==> src/rtl/live_window_gen_pkg.sv <==
// Shared types and sizing helpers for the multi-channel live-window generator.
package live_gen_pkg;

  typedef enum logic [1:0] {
    ST_IDLE  = 2'd0,
    ST_DELAY = 2'd1,
    ST_LIVE  = 2'd2
  } state_t;

  // Tick counter must hold the larger of the two unit fields scaled by the prescaler.
  function automatic int cnt_width(input int len_w, input int delay_w, input int prescale_log2);
    return prescale_log2 + ((len_w > delay_w) ? len_w : delay_w);
  endfunction

endpackage

==> src/rtl/live_window_gen_if.sv <==
// Control/status bundle of the live-window generator; master drives strobes and config.
// Handshake: strobes are sampled on every rising clk edge (no valid/ready); outputs are registered.
interface live_window_gen_if #(
  parameter int NCH     = 4,
  parameter int LEN_W   = 8,
  parameter int DELAY_W = 8
);
  logic [NCH-1:0]         in_start;
  logic [NCH-1:0]         in_abort;
  logic [NCH*LEN_W-1:0]   cfg_length;
  logic [NCH*DELAY_W-1:0] cfg_delay;
  logic [NCH-1:0]         cfg_retrig;
  logic [NCH-1:0]         out_live;
  logic [NCH-1:0]         out_done;
  logic [NCH-1:0]         out_busy;
  logic                   out_any_live;
  logic [2*NCH-1:0]       dbg_state;

  modport master (
    output in_start, in_abort, cfg_length, cfg_delay, cfg_retrig,
    input  out_live, out_done, out_busy, out_any_live, dbg_state
  );

  modport slave (
    input  in_start, in_abort, cfg_length, cfg_delay, cfg_retrig,
    output out_live, out_done, out_busy, out_any_live, dbg_state
  );
endinterface

==> src/rtl/live_window_gen_chan.sv <==
// One channel: IDLE/DELAY/LIVE FSM driven by a single prescaled down-counter.
module live_window_chan
  import live_gen_pkg::*;
#(
  parameter int LEN_W         = 8,
  parameter int DELAY_W       = 8,
  parameter int PRESCALE_LOG2 = 23
) (
  input  logic               clk,
  input  logic               rst_n,
  input  logic               start,
  input  logic               abort,
  input  logic [LEN_W-1:0]   length,
  input  logic [DELAY_W-1:0] delay,
  input  logic               retrig,
  output logic               live,
  output logic               done,
  output logic               busy,
  output state_t             state
);
  localparam int CW = cnt_width(LEN_W, DELAY_W, PRESCALE_LOG2);

  logic [CW-1:0]    cnt;
  logic [LEN_W-1:0] len_q;
  logic             retrig_q;
  logic [CW-1:0]    len_ticks;
  logic [CW-1:0]    dly_ticks;
  logic [CW-1:0]    lat_ticks;
  logic             accept;

  // Phase lengths are loaded as ticks-1 so a phase ends on the cycle the counter reads zero.
  assign len_ticks = (CW'(length) << PRESCALE_LOG2) - CW'(1);
  assign dly_ticks = (CW'(delay)  << PRESCALE_LOG2) - CW'(1);
  assign lat_ticks = (CW'(len_q)  << PRESCALE_LOG2) - CW'(1);
  assign accept    = start && (length != '0) && ((state == ST_IDLE) || retrig_q);

  always_ff @(posedge clk or negedge rst_n) begin
    if (!rst_n) begin
      state    <= ST_IDLE;
      cnt      <= '0;
      len_q    <= '0;
      retrig_q <= 1'b0;
      live     <= 1'b0;
      done     <= 1'b0;
      busy     <= 1'b0;
    end else begin
      done <= 1'b0;
      if (abort) begin
        state <= ST_IDLE;
        cnt   <= '0;
        live  <= 1'b0;
        busy  <= 1'b0;
      end else if (accept) begin
        len_q    <= length;
        retrig_q <= retrig;
        busy     <= 1'b1;
        if (delay != '0) begin
          state <= ST_DELAY;
          cnt   <= dly_ticks;
          live  <= 1'b0;
        end else begin
          state <= ST_LIVE;
          cnt   <= len_ticks;
          live  <= 1'b1;
        end
      end else begin
        case (state)
          ST_DELAY: begin
            if (cnt == '0) begin
              state <= ST_LIVE;
              cnt   <= lat_ticks;
              live  <= 1'b1;
            end else begin
              cnt <= cnt - CW'(1);
            end
          end
          ST_LIVE: begin
            if (cnt == '0) begin
              state <= ST_IDLE;
              live  <= 1'b0;
              busy  <= 1'b0;
              done  <= 1'b1;
            end else begin
              cnt <= cnt - CW'(1);
            end
          end
          default: begin
          end
        endcase
      end
    end
  end

endmodule

==> src/rtl/live_window_gen.sv <==
// NCH independent live-window channels plus a registered any-live summary.
module live_window_gen
  import live_gen_pkg::*;
#(
  parameter int NCH           = 4,
  parameter int LEN_W         = 8,
  parameter int DELAY_W       = 8,
  parameter int PRESCALE_LOG2 = 23
) (
  input logic             clk,
  input logic             rst_n,
  live_window_gen_if.slave bus
);
  logic [NCH-1:0] live_vec;
  logic [NCH-1:0] done_vec;
  logic [NCH-1:0] busy_vec;
  state_t         st [NCH];
  logic           any_live_q;

  for (genvar i = 0; i < NCH; i++) begin : g_chan
    live_window_chan #(
      .LEN_W        (LEN_W),
      .DELAY_W      (DELAY_W),
      .PRESCALE_LOG2(PRESCALE_LOG2)
    ) u_chan (
      .clk   (clk),
      .rst_n (rst_n),
      .start (bus.in_start[i]),
      .abort (bus.in_abort[i]),
      .length(bus.cfg_length[i*LEN_W +: LEN_W]),
      .delay (bus.cfg_delay[i*DELAY_W +: DELAY_W]),
      .retrig(bus.cfg_retrig[i]),
      .live  (live_vec[i]),
      .done  (done_vec[i]),
      .busy  (busy_vec[i]),
      .state (st[i])
    );
    assign bus.dbg_state[2*i +: 2] = st[i];
  end

  // Summary lags out_live by one edge so it is a clean register, not an OR of outputs.
  always_ff @(posedge clk or negedge rst_n) begin
    if (!rst_n) any_live_q <= 1'b0;
    else        any_live_q <= |live_vec;
  end

  assign bus.out_live     = live_vec;
  assign bus.out_done     = done_vec;
  assign bus.out_busy     = busy_vec;
  assign bus.out_any_live = any_live_q;

endmodule

==> src/flat_wrapper.sv <==
// flat-port wrapper written by rule: the top's interface ports become plain ports
module live_window_gen_flat import live_gen_pkg::*;
#(
  parameter int NCH           = 4,
  parameter int LEN_W         = 8,
  parameter int DELAY_W       = 8,
  parameter int PRESCALE_LOG2 = 23
)
  (clk, rst_n, bus_in_start, bus_in_abort, bus_cfg_length, bus_cfg_delay, bus_cfg_retrig, bus_out_live, bus_out_done, bus_out_busy, bus_out_any_live, bus_dbg_state);
  live_window_gen_if #(.NCH(NCH), .LEN_W(LEN_W), .DELAY_W(DELAY_W)) bus_i ();
  input logic clk;
  input logic rst_n;
  input wire logic [$bits(bus_i.in_start)-1:0] bus_in_start;
  input wire logic [$bits(bus_i.in_abort)-1:0] bus_in_abort;
  input wire logic [$bits(bus_i.cfg_length)-1:0] bus_cfg_length;
  input wire logic [$bits(bus_i.cfg_delay)-1:0] bus_cfg_delay;
  input wire logic [$bits(bus_i.cfg_retrig)-1:0] bus_cfg_retrig;
  output wire logic [$bits(bus_i.out_live)-1:0] bus_out_live;
  output wire logic [$bits(bus_i.out_done)-1:0] bus_out_done;
  output wire logic [$bits(bus_i.out_busy)-1:0] bus_out_busy;
  output wire logic [$bits(bus_i.out_any_live)-1:0] bus_out_any_live;
  output wire logic [$bits(bus_i.dbg_state)-1:0] bus_dbg_state;
  assign bus_i.in_start = bus_in_start;
  assign bus_i.in_abort = bus_in_abort;
  assign bus_i.cfg_length = bus_cfg_length;
  assign bus_i.cfg_delay = bus_cfg_delay;
  assign bus_i.cfg_retrig = bus_cfg_retrig;
  assign bus_out_live = bus_i.out_live;
  assign bus_out_done = bus_i.out_done;
  assign bus_out_busy = bus_i.out_busy;
  assign bus_out_any_live = bus_i.out_any_live;
  assign bus_dbg_state = bus_i.dbg_state;
  live_window_gen #(.NCH(NCH), .LEN_W(LEN_W), .DELAY_W(DELAY_W), .PRESCALE_LOG2(PRESCALE_LOG2)) u_core (.clk(clk), .rst_n(rst_n), .bus(bus_i));
endmodule
==> config.mk <==
export PLATFORM = asap7
export DESIGN_NAME = live_window_gen_flat
export DESIGN_NICKNAME = d
export VERILOG_FILES = /design/src/rtl/live_window_gen_pkg.sv /design/src/rtl/live_window_gen_if.sv /design/src/rtl/live_window_gen_chan.sv /design/src/rtl/live_window_gen.sv /design/src/flat_wrapper.sv
export SDC_FILE = /design/constraint.sdc
export NUM_CORES = 1
export LEC_CHECK = 0
export ABC_AREA = 1
export ABC_CLOCK_PERIOD_IN_PS = 410
export BUFFER_PORTS_ARGS = -buffer_cell BUFx2_ASAP7_75t_R
export CORE_UTILIZATION = 43
export CORNER = TC
export DETAILED_ROUTE_END_ITERATION = 7
export HOLD_SLACK_MARGIN = 6.0
export PLACE_DENSITY_LB_ADDON = 0.15
export SLEW_MARGIN = 15
export SYNTH_ARGS = -nofsm -noshare
export SYNTH_HDL_FRONTEND = slang
export SYNTH_SLANG_ARGS = --single-unit
==> constraint.sdc <==
# times in ps, capacitances in fF
create_clock -name clk -period 410 [get_ports clk]
set_input_delay 20.5 -clock clk [delete_from_list [all_inputs] [get_ports clk]]
set_output_delay 20.5 -clock clk [all_outputs]
set_load 1 [all_outputs]
Word-level counts from Yosys, hierarchy flattened
Index checks and enable logic that the tools add are counted.

Register bits after elaboration: 181. Bits in latches: 0. RAM bits: 0. Memory bits (read-only): 0. Logic and storage cells: 226. Memories: 0.

$add $sub $neg: 16. Multiply operators: 0. Div/mod/pow operators: 0. $lt $le $gt $ge: 0. Eq/ne operators: 20. Shifts and indexed selects: 0. Muxes and demuxes: 100. Bitwise operators: 4. Reductions and logical operators: 57.

Operators with widths (number): 2-to-1 mux 31 bit (20); subtractor 31 x 1 -> 31 bit (second input constant) (16); one-hot mux 31 bit (2 select lines) (4); zero test 31 bit (4); nonzero test 8 bit (8); 2-to-1 mux 1 bit (48); inequality test 4 bit (second input constant) (12); 2-to-1 mux 2 bit (20); AND reduction 2 bit (12); nonzero test 3 bit (8); one-hot mux 2 bit (2 select lines) (4); nonzero test 4 bit (4); AND reduction 3 bit (4); == test 2 x 1 -> 1 bit (second input constant) (4); == test 2 bit (second input constant) (4); logical AND 1 bit (8); zero test 2 bit (4); one-hot mux 1 bit (2 select lines) (4); logical OR 1 bit (4); NOT 1 bit (4); OR reduction 4 bit (1).

Longest topological paths before layout
Gate-level depths: netlist of run 1.

Depth in word-level cells: 5. Mapped depth: 12. Mapped depth without buffers: 11.

By module
A second synthesis of run 1 with hierarchy kept.

Cells, all modules: 1587. Area total of the unflattened synthesis: 212.853 um^2.

By module, submodules not included: live_window_chan (u_core.g_chan[1].u_chan ...) (times used 2, cells an instance 392, area each 52.648 um^2); live_window_chan (u_core.g_chan[3].u_chan) (times used 1, cells an instance 405, area each 53.859 um^2); live_window_chan (u_core.g_chan[0].u_chan) (times used 1, cells an instance 392, area each 52.794 um^2); live_window_gen (times used 1, cells an instance 6, area each 0.904 um^2).

Worst setup path after synthesis of run 1
OpenSTA, ideal clock, no wires.

Path type: register to register. Start: reg u_core.g_chan[3].u_chan.cnt[0]. End: reg u_core.g_chan[3].u_chan.cnt[10]. Library setup time: 25.2 ps. Data arrival time: 339.8 ps. Data required time: 384.8 ps. Setup slack: 44.9 ps. Stages on the path, launching flop included: 12. Period minus slack after synthesis: 365.1 ps. Cell sequence: DFFASRHQNx1 NAND3x1 NOR2x2 NAND2x2 NOR2x2 NAND2x1 NOR2x1 NAND2x1 NAND2x1 BUFx4f BUFx4f OAI21x1.

Longest elaborated chain between the ends: 5.

RTL lines: start, declared (line live_window_gen_chan.sv:23) `logic [CW-1:0] cnt;`; start signal, assigned (line live_window_gen_chan.sv:59) `cnt <= dly_ticks;`; start signal, assigned (line live_window_gen_chan.sv:63) `cnt <= len_ticks;`; start signal, assigned (line live_window_gen_chan.sv:71) `cnt <= lat_ticks;`; subtractor 31 x 1 -> 31 bit or zero test 31 bit (tied branches); 2-to-1 mux 31 bit (on tied branches) (line live_window_gen_chan.sv:78, live_window_gen_chan.sv:69); one-hot mux 31 bit (2 select lines) (line live_window_gen_chan.sv:67) `case (state)`; 2-to-1 mux 31 bit (line live_window_gen_chan.sv:53) `end else if (accept) begin`; 2-to-1 mux 31 bit (line live_window_gen_chan.sv:48) `if (abort) begin`.

Parallel ways exist; a longest one is shown, timed or not. The select of a mux whose other input is x is not followed. A chain may end at the register's enable or synchronous reset.

Final worst setup path of run 1
Start: reg u_core.g_chan[2].u_chan.cnt[1]. End: reg u_core.g_chan[2].u_chan.cnt[30].

Longest elaborated chain between the ends: 5.

RTL lines (line): start, declared (live_window_gen_chan.sv:23); start signal, assigned (live_window_gen_chan.sv:59); start signal, assigned (live_window_gen_chan.sv:63); start signal, assigned (live_window_gen_chan.sv:71); subtractor 31 x 1 -> 31 bit or zero test 31 bit (tied branches); 2-to-1 mux 31 bit (on tied branches) (live_window_gen_chan.sv:78, live_window_gen_chan.sv:69); one-hot mux 31 bit (2 select lines) (live_window_gen_chan.sv:67); 2-to-1 mux 31 bit (live_window_gen_chan.sv:53); 2-to-1 mux 31 bit (live_window_gen_chan.sv:48).

Parallel ways exist; a longest one is shown, timed or not. The select of a mux whose other input is x is not followed.

==> results of run 1 <==
==> kinds of logic after synthesis <==
logic type / count (synthesis)
and+or+nand+nor: 649
AOI/OAI and AO/OA: 467
buffers and inverters: 255
DFF: 177
xor gates and xnor gates: 146
other: 1
==> worst max-delay path, cell delays in order, from the launching register on <==
cell and delay [ps]:
DFFASRHQNx1 78, NAND2x2 30, NOR2x2 23, NAND2x2 30
NOR2x2 25, NAND2x2 23, NOR2x1 23, NAND2x2 22
NAND2x2 32, BUFx4f 41, NOR2x1 17, AOI21x1 12
BUFx2 20
==> per-stage QoR <==
| step | power (mW) | hold slack [ps] | std cells |
|---|---|---|---|
| 6_report | 3.75 | 10.2 | 2295 |
| 5_1_grt | 3.90 | 6.44 | 2295 |
| 4_1_cts | 3.76 | 6.91 | 2294 |
| 3_5_place_dp | 3.14 | 46.5 | 2100 |
| 3_3_place_gp | 3.12 | 43.4 | 2100 |
| 2_1_floorplan | 2.90 | -0.663 | 1871 |
==> how the worst min path moves through the flow <==
stage / start / to / slack (ps) / cells past startpoint
2_1_floorplan: rst_n / u_core.bus.out_any_live / -0.7 / 0
3_3_place_gp: rst_n / u_core.g_chan[3].u_chan.len_q[1] / 43 / 1
3_5_place_dp: rst_n / u_core.g_chan[3].u_chan.cnt[23] / 47 / 1
4_1_cts: bus_cfg_length[17] / u_core.g_chan[2].u_chan.cnt[24] / 7 / 7
5_1_grt: bus_cfg_length[29] / u_core.g_chan[3].u_chan.len_q[5] / 6 / 5
6_report: rst_n / u_core.g_chan[3].u_chan.cnt[5] / 10 / 5
==> sequential cells by signal, indices dropped and copies added, names as in the netlist <==
signal,count
u_core.g_chan.u_chan.done,4
u_core.g_chan.u_chan.cnt,124
u_core.bus.out_any_live,1
u_core.g_chan.u_chan.retrig_q,4
u_core.g_chan.u_chan.len_q,32
u_core.g_chan.u_chan.live,3
u_core.g_chan.u_chan.state,5
u_core.g_chan.u_chan.busy,4
==> timing repair <==
action | in CTS | in global routing
hold buffers | 163 | 1
endpoints found under the hold margin | 179 | 1
endpoints found under the setup margin | 0 | 1
==> layout by cell type (no fill, tap or decap), types with 119 or more instances in the layout <==
cell,count
NOR2x1,199
OAI21x1,126
TIEHIx1,177
XOR2x2,119
BUFx2,260
NAND2x1,215
DFFASRHQNx1,177
INVx1,178
AOI21x1,119
AO21x1,176
==> power groups by stage <==
stage               Clock (mW)  Sequential (mW)  Combinational (mW)
floorplan                    0             1.06                1.83
global placement             0             1.10                2.01
finish                   0.555             1.10                2.10
detailed placement           0             1.11                2.03
CTS                      0.563             1.10                2.10
global route             0.581             1.12                2.20
==> layer usage <==
metal	track usage (%)	up-vias	part of all wire, %
M1	-	6182	-
M5	2.04	0	1.9
M2	21.7	8843	39
M6	0	0	0
M7	0	-	0
M4	2.13	75	6.2
M3	20.6	566	52
==> cell type report <==
type	instances	area, µm²
clock inverters	10	0.919
clock buffers	21	6.07
well taps	164	4.78
inverters	183	8.08
multi-input cells	1262	135
flip-flops and latches	177	67.1
tie cells	177	7.74
repair buffers	301	23.2
fillers	2631	242
==> metrics.yaml, run 1 <==
status:
  status: "finished clean"
routing:
  m4_length_um: 280
  wl_per_cell_um: 1.98
  vias: 15666
  first_pass_iters: 4
  wl_m2_um: 1790
  routed-wl-m3_um: 2380
  first_iter_violations: 254
  wirelength_um: 4550
  ant_nets: 0
  drt-vias-per-instance: 6.83
  drc: 0
sta:
  fmax_mhz: 2560
  rsz0062_at_grt: "no"
  relSlewSlack_pct: 59.1
  layout_setup_ws_ps: 18.9
  setup_violations: 0
  timing.final.hold_violations: 0
  fin_skew_ps: 7.33
  tns_ps: 0
  layout_min_cycle_time_ps: 391
  tightest_slew_ps: 131
  finalMaxSlewViolations: 0
  finalCritPeriodShare_pct: 95.4
synthesis:
  synth_comb_area_leader: "simple AND/OR/NAND/NOR gates"
  synth.most_common_cell: "NAND2x1"
  yosys.area_share.simple_pct: 28.9
  post_synth_fa_ha_maj_area_fraction_pct: 0
  syn-cell-area_um2: 216
  synth_xor_area_share_pct: 10.8
  synth_cell_types: 34
  yosysSeqAreaShare_pct: 31.0
  synth_top_cell_area_share_pct: 31.0
  synthTopCellsByCount: "216 x NAND2x1, 199 x NOR2x1, 178 x INVx1"
  synth_compound_area_share_pct: 22.7
  synth-main-ff-cell: "DFFASRHQNx1"
  synth_top_cells_by_area: "DFFASRHQNx1 31%, XOR2x2 8.8%, NAND2x1 8.7%"
  ys_warn_count: 1
  synth_area_per_cell_um2: 0.128
  synth_async_sr_flop_share_pct: 100
  yosysTopAreaCell: "DFFASRHQNx1"
  synth-seq-cells: 177
  syn_inst: 1695
critical_path:
  endpoint: "u_core.g_chan[2].u_chan.cnt[30]"
  startpoint_type: "register"
  critPathKind: "register to register"
  arrival_ps: 464
  crit_fanout: 13
  reg2reg_depth: 12
  r2r_slack_ps: 19
  startpoint: "u_core.g_chan[2].u_chan.cnt[1]"
  rr_endpoint: "u_core.g_chan[2].u_chan.cnt[30]"
  cp_data_required_time_ps: 483
  worstReg2RegStart: "u_core.g_chan[2].u_chan.cnt[1]"
  end_kind: "register"
power:
  power.share.clock_pct: 14.8
  netSwitchingPower_mw: 1.64
  pwr-share-seq_pct: 29.3
  peakVddDrop_uv: 4200
  pwr_density_cell_mw_per_mm2: 14800
  switching_share_pct: 43.6
  p_leak_nw: 179
  combPwrFrac_pct: 55.9
  p_int_mw: 2.12
die:
  io_pins: 99
  initial_core_util_pct: 43.7
  row_count: 82
  die_x_um: 24.4
  die_area_um2: 597
  die_h_um: 24.4
  core_area_um2: 495
global_routing:
  grt.overflow.total: 0
  grt_pass1_vias: 14838
  track_usage_pct: 9.60
  grt_max_degree: 65
  grt_pass1_wl_um: 7320
run:
  max_cap_viol_count: 0
clock_tree:
  cts_buffers: 17
  clk_pin_slew_ps: 14
  insertion_delay_ps: 83
  cts_setup_buffers: 0
  h-tree-depth: 4
  clock-sinks: 177
  tritoncts: "built"
  clock_path_buffers: 2
  clock-root-buffer: "BUFx8"
placed_design:
  postPlaceCellArea_um2: 234
  portBuffers: 98
  place_congestion: 0.571
  pre_cts_slack_ps: 28.6
  dp_hpwl_um: 3300
worst_hold_path:
  hold_path.class: "input pin to async pin"
finish:
  antennaDiodeCount: 0
  final_util_pct: 51.1
  drive_above_1_share_pct: 28.5
  design_area_um2: 253
  nets: 2197
  syn_to_final_growth_pct: 16.9
No activity file was read; power rests on OpenSTA's default activity.
==> run 2, diff against run 1 <==
RECOVER_POWER = 100   (was not set)
==> run 2 against run 1 <==
Critical path type unchanged. Critical path depth shrank 1. Hold slack improved by 0.81 ps. Register-to-register slack got worse by 2 ps. Combinational power is essentially flat. Final area down 0.31%. Setup slack worse by 1.7 ps. Critical endpoint is now u_core.g_chan[1].u_chan.cnt[28]. Clock power is essentially flat. Global-route usage stayed put. Final cell count unchanged. Non-clock buffer count stayed put. Total power decreased by 0.29%.
==> metrics.yaml, run 2 (synthesis gave the netlist of run 1 again) <==
die:
  initial_core_util_pct: 43.7  # unchanged
  core_area_um2: 495  # unchanged
  die_area_um2: 597  # unchanged
  die_x_um: 24.4  # unchanged
  die_h_um: 24.4  # unchanged
  row_count: 82  # unchanged
  io_pins: 99  # unchanged
power:
  p_leak_nw: 177  # was 179 nW
  pwr-share-seq_pct: 29.4  # was 29.3%
  power.share.clock_pct: 14.8  # about the same
  pwr_density_cell_mw_per_mm2: 14800  # about the same
  netSwitchingPower_mw: 1.63  # was 1.64 mW
  p_int_mw: 2.11  # was 2.12 mW
  peakVddDrop_uv: 4190  # was 4200 µV
  combPwrFrac_pct: 55.8  # was 55.9%
  switching_share_pct: 43.7  # was 43.6%
sta:
  setup_violations: 0  # unchanged
  timing.final.hold_violations: 0  # unchanged
  rsz0062_at_grt: "no"  # unchanged
  finalCritPeriodShare_pct: 95.8  # was 95.4%
  layout_min_cycle_time_ps: 393  # was 391 ps
  fmax_mhz: 2550  # was 2560 MHz
  finalMaxSlewViolations: 0  # unchanged
  fin_skew_ps: 6.97  # was 7.33 ps
  tightest_slew_ps: 303  # was 131 ps
  tns_ps: 0  # unchanged
  relSlewSlack_pct: 5.34  # was 59.1%
routing:
  first_iter_violations: 251  # was 254
  drt-vias-per-instance: 6.84  # was 6.83
  m4_length_um: 278  # was 280 µm
  routed-wl-m3_um: 2380  # about the same
  first_pass_iters: 4  # unchanged
  wl_m2_um: 1800  # was 1790 µm
  vias: 15697  # was 15666
  top_layer_used: "M5"  # unchanged
  wl_per_cell_um: 1.98  # about the same
  ant_nets: 0  # unchanged
  wirelength_um: 4550  # about the same
  drc: 0  # unchanged
worst_hold_path:
  hold_path.class: "input pin to register"  # was input pin to async pin
critical_path:
  arrival_ps: 454  # was 464 ps
  crit_fanout: 20  # was 13
  cp_slowest_cell: "DFFASRHQNx1"  # unchanged
  cpMostUsedCell: "NOR2x1"  # was NAND2x2
  cp_data_required_time_ps: 471  # was 483 ps
  critPathKind: "register to register"  # unchanged
  end_kind: "register"  # unchanged
  startpoint_type: "register"  # unchanged
  crit_chain: "NAND2x1 -> NOR2x1 -> NAND2x2 -> NOR2x1 -> NAND2x1 -> NOR2x1 -> NAND2x2 -> BUFx3 -> AOI21x1 -> AOI21x1 -> BUFx2"  # was NAND2x2 -> NOR2x2 -> NAND2x2 -> NOR2x2 -> NAND2x2 -> NOR2x1 -> NAND2x2 -> NAND2x2 -> BUFx4f -> NOR2x1 -> AOI21x1 -> BUFx2
  slowest_delay_ps: 74  # was 78 ps
clock_tree:
  clk_pin_slew_ps: 14  # about the same
  tritoncts: "built"  # unchanged
  h-tree-depth: 4  # unchanged
  clock-sinks: 177  # unchanged
  clock-root-buffer: "BUFx8"  # unchanged
  cts_buffers: 17  # unchanged
  clock_path_buffers: 2  # unchanged
  cts_setup_buffers: 0  # unchanged
  insertion_delay_ps: 83  # about the same
global_routing:
  grt.overflow.total: 0  # unchanged
  grt_pass1_wl_um: 7320  # unchanged
  grt_max_degree: 65  # unchanged
  track_usage_pct: 9.60  # unchanged
  grt_pass1_vias: 14838  # unchanged
finish:
  top_regs: "u_core.g_chan.u_chan.cnt: 124 flops, u_core.g_chan.u_chan.len_q: 32 flops, u_core.g_chan.u_chan.state: 5 flops"  # unchanged
  antennaDiodeCount: 0  # unchanged
  multiInputGateArea_um2: 135  # about the same
  drive_above_1_share_pct: 28.4  # was 28.5%
  ff_latch_area_um2: 67.1  # unchanged
  largest_reg_flops: 124  # unchanged
  syn_to_final_growth_pct: 16.6  # was 16.9%
  nets: 2197  # unchanged
  design_area_um2: 252  # was 253 µm²
  layout_common_cells: "276 x BUFx2, 215 x NAND2x1, 201 x NOR2x1"  # was 260 x BUFx2, 215 x NAND2x1, 199 x NOR2x1
  final_common_cell: "BUFx2"  # unchanged
  top_register: "u_core.g_chan.u_chan.cnt"  # unchanged
  nFillCells: 2648  # was 2631
placed_design:
  place_congestion: 0.571  # unchanged
  dp_hpwl_um: 3300  # unchanged
  postPlaceCellArea_um2: 234  # unchanged
  portBuffers: 98  # unchanged
status:
  status: "finished clean"  # unchanged
run:
  max_cap_viol_count: 0  # unchanged
run 2: changes by cell type in the layout (fill, tap and decap cells not counted), moves of 2 or more:
cell / previous run / this run
BUFx3: 30 / 21
NOR2x1: 199 / 201
BUFx2: 260 / 276
NOR2x2: 9 / 7
BUFx6f: 7 / 2
run 2: what timing repair did:
| item | in CTS | in global routing |
|---|---|---|
| hold buffers | 163 | 1 |
| endpoints found under the hold margin | 179 | 1 |
| setup endpoints to repair | 0 | 1 |
run 2: metal layers:
layer | vias up | GRT usage, %
M4 | 77 | 2.13
M6 | 0 | 0
M1 | 6182 | -
M5 | 0 | 2.04
M2 | 8898 | 21.7
M7 | - | 0
M3 | 540 | 20.6
run 2: area by class of cell:
type / count / area share, %
sequential: 177 / 26.6
tap: 164 / 1.90
clock inverter: 10 / 0.364
inverter: 183 / 3.20
clock buffer: 21 / 2.40
tie: 177 / 3.07
timing repair buffer: 301 / 8.94
multi-input combinational: 1262 / 53.5
run 2: path summary, 6_finish.rpt:
path	slack (ps)	to	startpoint	depth (start not counted)
setup reg to reg	17	u_core.g_chan[1].u_chan.cnt[28]	u_core.g_chan[1].u_chan.cnt[0]	11
hold reg to reg	66	u_core.g_chan[1].u_chan.state[0]	u_core.g_chan[1].u_chan.state[0]	1
min in group asynchronous	34	u_core.g_chan[1].u_chan.len_q[2]	rst_n	5
hold / removal	11	u_core.g_chan[2].u_chan.cnt[24]	bus_cfg_length[17]	7
max in group asynchronous	257	u_core.g_chan[2].u_chan.cnt[16]	rst_n	5
setup / recovery	17	u_core.g_chan[1].u_chan.cnt[28]	u_core.g_chan[1].u_chan.cnt[0]	11
run 2: per-stage QoR:
| step | std cells | hold WS, ps | util (%) | setup slack [ps] | power, mW |
|---|---|---|---|---|---|
| 3_3_place_gp | 2100 | 43.4 | 47.3 | 33.7 | 3.12 |
| 2_1_floorplan | 1871 | -0.663 | - | 44.9 | 2.90 |
| 3_5_place_dp | 2100 | 46.5 | 47.3 | 28.6 | 3.14 |
| 5_1_grt | 2295 | 6.44 | 51.0 | 2.94 | 3.89 |
| 4_1_cts | 2294 | 6.91 | 51.1 | 10.7 | 3.76 |
| 6_report | 2295 | 11.0 | 51.0 | 17.2 | 3.74 |
run 2: power by group through the flow:
| stage | Clock, mW | Sequential, mW | Combinational, mW |
|---|---|---|---|
| 4_1_cts | 0.563 | 1.10 | 2.10 |
| 6_report | 0.555 | 1.10 | 2.09 |
| 2_1_floorplan | 0 | 1.06 | 1.83 |
| 5_1_grt | 0.581 | 1.12 | 2.19 |
| 3_3_place_gp | 0 | 1.10 | 2.01 |
| 3_5_place_dp | 0 | 1.11 | 2.03 |
run 2: worst max-delay path, delay by kind of cell, from the launching register on:
family,cells,cell delay [ps]
compound gates,2,38
flops,1,74
buf+inv,2,70
simple gates,7,185
==> run 3, diff against run 2 <==
ABC_AREA = not set   (was 1)
==> run 3 against run 2 <==
First-iteration DRC count rose by 74%. Clock skew is 3.6 ps higher. Clock power fell by 22%. Synthesized area is 12% lower. Via count decreased by 1.2%. Synthesized cell count fell by 16%. Critical path type unchanged. Final area decreased by 9.7%.
==> metrics.yaml, run 3 <==
sta:
  finalMaxSlewViolations: 0  # unchanged
  fmax_mhz: 2630  # was 2550 MHz
  timing.final.hold_violations: 0  # unchanged
  tns_ps: 0  # unchanged
  layout_min_cycle_time_ps: 380  # was 393 ps
  rsz0062_at_grt: "no"  # unchanged
  whs_ps: 12.2  # was 11.0 ps
  fin_skew_ps: 10.5  # was 6.97 ps
  finalCritPeriodShare_pct: 92.7  # was 95.8%
  layout_setup_ws_ps: 29.8  # was 17.2 ps
  setup_violations: 0  # unchanged
  relSlewSlack_pct: 12.9  # was 5.34%
  tightest_slew_ps: 279  # was 303 ps
die:
  die_x_um: 23.0  # was 24.4 µm
  die_h_um: 23.0  # was 24.4 µm
  die_area_um2: 530  # was 597 µm²
  core_area_um2: 436  # was 495 µm²
  row_count: 77  # was 82
  io_pins: 99  # unchanged
  initial_core_util_pct: 43.6  # was 43.7%
power:
  pwr_density_cell_mw_per_mm2: 7270  # was 14800 mW/mm²
  power_mw: 1.66  # was 3.74 mW
  p_leak_nw: 159  # was 177 nW
  peakVddDrop_uv: 3040  # was 4190 µV
placed_design:
  place_congestion: 0.565  # was 0.571
  pre_cts_slack_ps: 44.8  # was 28.6 ps
  portBuffers: 98  # unchanged
  dp_hpwl_um: 2970  # was 3300 µm
synthesis:
  ys_warn_count: 1  # unchanged
  synth-seq-cells: 177  # unchanged
  syn-cell-area_um2: 190  # was 216 µm²
  syn_inst: 1425  # was 1695
  synthTopCellsByCount: "177 x DFFASRHQNx1, 156 x AO21x1, 119 x OA21x2"  # was 216 x NAND2x1, 199 x NOR2x1, 178 x INVx1
  synth_comb_area_leader: "compound AO/OA/AOI/OAI gates"  # was simple AND/OR/NAND/NOR gates
  synth_async_sr_flop_share_pct: 100  # unchanged
  yosysSeqAreaShare_pct: 35.3  # was 31.0%
  post_synth_fa_ha_maj_area_fraction_pct: 0  # unchanged
  synth_cell_types: 42  # was 34
  synth.most_common_cell: "DFFASRHQNx1"  # was NAND2x1
  synth_compound_area_share_pct: 28.6  # was 22.7%
  synth_xor_area_share_pct: 5.99  # was 10.8%
  synth-main-ff-cell: "DFFASRHQNx1"  # unchanged
  synth_area_per_cell_um2: 0.133  # was 0.128 µm²
  synth_top_cells_by_area: "DFFASRHQNx1 35%, AO21x1 7.2%, OA21x2 6.4%"  # was DFFASRHQNx1 31%, XOR2x2 8.8%, NAND2x1 8.7%
  synth_top_cell_area_share_pct: 35.3  # was 31.0%
  yosysTopAreaCell: "DFFASRHQNx1"  # unchanged
  yosys.area_share.simple_pct: 24.0  # was 28.9%
finish:
  nets: 1980  # was 2197
  final_common_cell: "BUFx2"  # unchanged
  syn_to_final_growth_pct: 20.0  # was 16.6%
  layout_common_cells: "352 x BUFx2, 177 x DFFASRHQNx1, 177 x TIEHIx1"  # was 276 x BUFx2, 215 x NAND2x1, 201 x NOR2x1
  drive_above_1_share_pct: 36.4  # was 28.4%
  top_regs: "u_core.g_chan.u_chan.cnt: 124 flops, u_core.g_chan.u_chan.len_q: 32 flops, u_core.g_chan.u_chan.state: 5 flops"  # unchanged
  top_register: "u_core.g_chan.u_chan.cnt"  # unchanged
  largest_reg_flops: 124  # unchanged
  antennaDiodeCount: 0  # unchanged
clock_tree:
  clock-root-buffer: "BUFx4"  # was BUFx8
  clk_pin_slew_ps: 19  # was 14 ps
  insertion_delay_ps: 96  # was 83 ps
  tritoncts: "built"  # unchanged
  h-tree-depth: 4  # unchanged
  cts_setup_buffers: 0  # unchanged
  cts_buffers: 17  # unchanged
  clock-sinks: 177  # unchanged
  clock_path_buffers: 2  # unchanged
global_routing:
  grt_pass1_vias: 14409  # was 14838
  grt_max_degree: 59  # was 65
  grt.overflow.total: 0  # unchanged
  grt_pass1_wl_um: 7050  # was 7320 µm
  track_usage_pct: 10.1  # was 9.60%
routing:
  ant_nets: 0  # unchanged
  first_iter_violations: 436  # was 251
  first_pass_iters: 4  # unchanged
  drc: 0  # unchanged
  drt-vias-per-instance: 7.50  # was 6.84
  wirelength_um: 4350  # was 4550 µm
  wl_per_cell_um: 2.10  # was 1.98 µm
  vias: 15514  # was 15697
critical_path:
  r2r_slack_ps: 30  # was 17 ps
  cp_data_required_time_ps: 483  # was 471 ps
  startpoint_type: "register"  # unchanged
  crit_fanout: 19  # was 20
  end_kind: "register"  # unchanged
  arrival_ps: 454  # about the same
  critPathKind: "register to register"  # unchanged
worst_hold_path:
  hold_path.class: "input pin to register"  # unchanged
status:
  status: "finished clean"  # unchanged
run:
  max_cap_viol_count: 0  # unchanged
-- run 3: path summary, 6_finish.rpt --
path / from / to / depth (start not counted)
setup / recovery: u_core.g_chan[3].u_chan.cnt[1] / u_core.g_chan[3].u_chan.live / 8
min in group asynchronous: rst_n / u_core.g_chan[3].u_chan.cnt[1] / 6
hold reg to reg: u_core.g_chan[3].u_chan.cnt[21] / u_core.g_chan[3].u_chan.cnt[21] / 1
hold / removal: bus_in_abort[2] / u_core.g_chan[2].u_chan.cnt[1] / 4
max in group asynchronous: rst_n / u_core.g_chan[0].u_chan.cnt[21] / 7
setup reg to reg: u_core.g_chan[3].u_chan.cnt[1] / u_core.g_chan[3].u_chan.live / 8
-- run 3: report_power, final --
group          total, mW  switching, mW  internal [mW]
logic              0.600          0.294          0.307
clock network      0.435          0.209          0.226
registers          0.621          0.110          0.511
-- run 3: cells by family (layout without fill, tap and decap cells) --
kind of cell / count (synthesis) / after routing
AO/OA/AOI/OAI: 499 / 499
AND/OR/NAND/NOR: 483 / 483
buffers and inverters: 194 / 508
flip-flops: 177 / 177
XOR/XNOR: 71 / 71
other: 1 / 177
-- run 3: repair_timing --
item,in CTS,in global routing
endpoints found under the setup margin,0,0
hold buffers,224,6
endpoints found under the hold margin,193,6
-- run 3: layer usage --
layer	part of all wire [%]	global-route usage, %	wire length [µm]	vias to the layer above
M5	2.2	2.35	97	2
M1	-	-	-	5955
M4	7.6	2.61	333	84
M3	51	20.7	2210	743
M2	39	23.5	1710	8730
M7	0	0	0	-
M6	0	0	0	0
-- run 3: cell type report --
type / instances / area (µm²)
fillers: 2328 / 208
multi-input cells: 1053 / 111
flip-flops and latches: 177 / 67.1
repair buffers: 375 / 27.9
tie cells: 177 / 7.74
well taps: 154 / 4.49
inverters: 101 / 4.42
clock buffers: 23 / 4.30
clock inverters: 9 / 0.860
-- run 3: worst max-delay path, stage by stage (launching register included) --
cell and delay, ps:
DFFASRHQNx1 75, AND5x1 56, AND4x1 38, BUFx2 46, AND5x2 56, NOR2x1 13, AO221x1 34, AOI21x1 13
BUFx2 22
-- run 3: per-stage QoR --
stage	cell area [µm²]	utilization, %	instances
global placement	207	47.4	1807
CTS	228	52.4	2063
global route	228	52.3	2069
detailed placement	207	47.4	1807
floorplan	198	-	1601
finish	228	52.3	2069
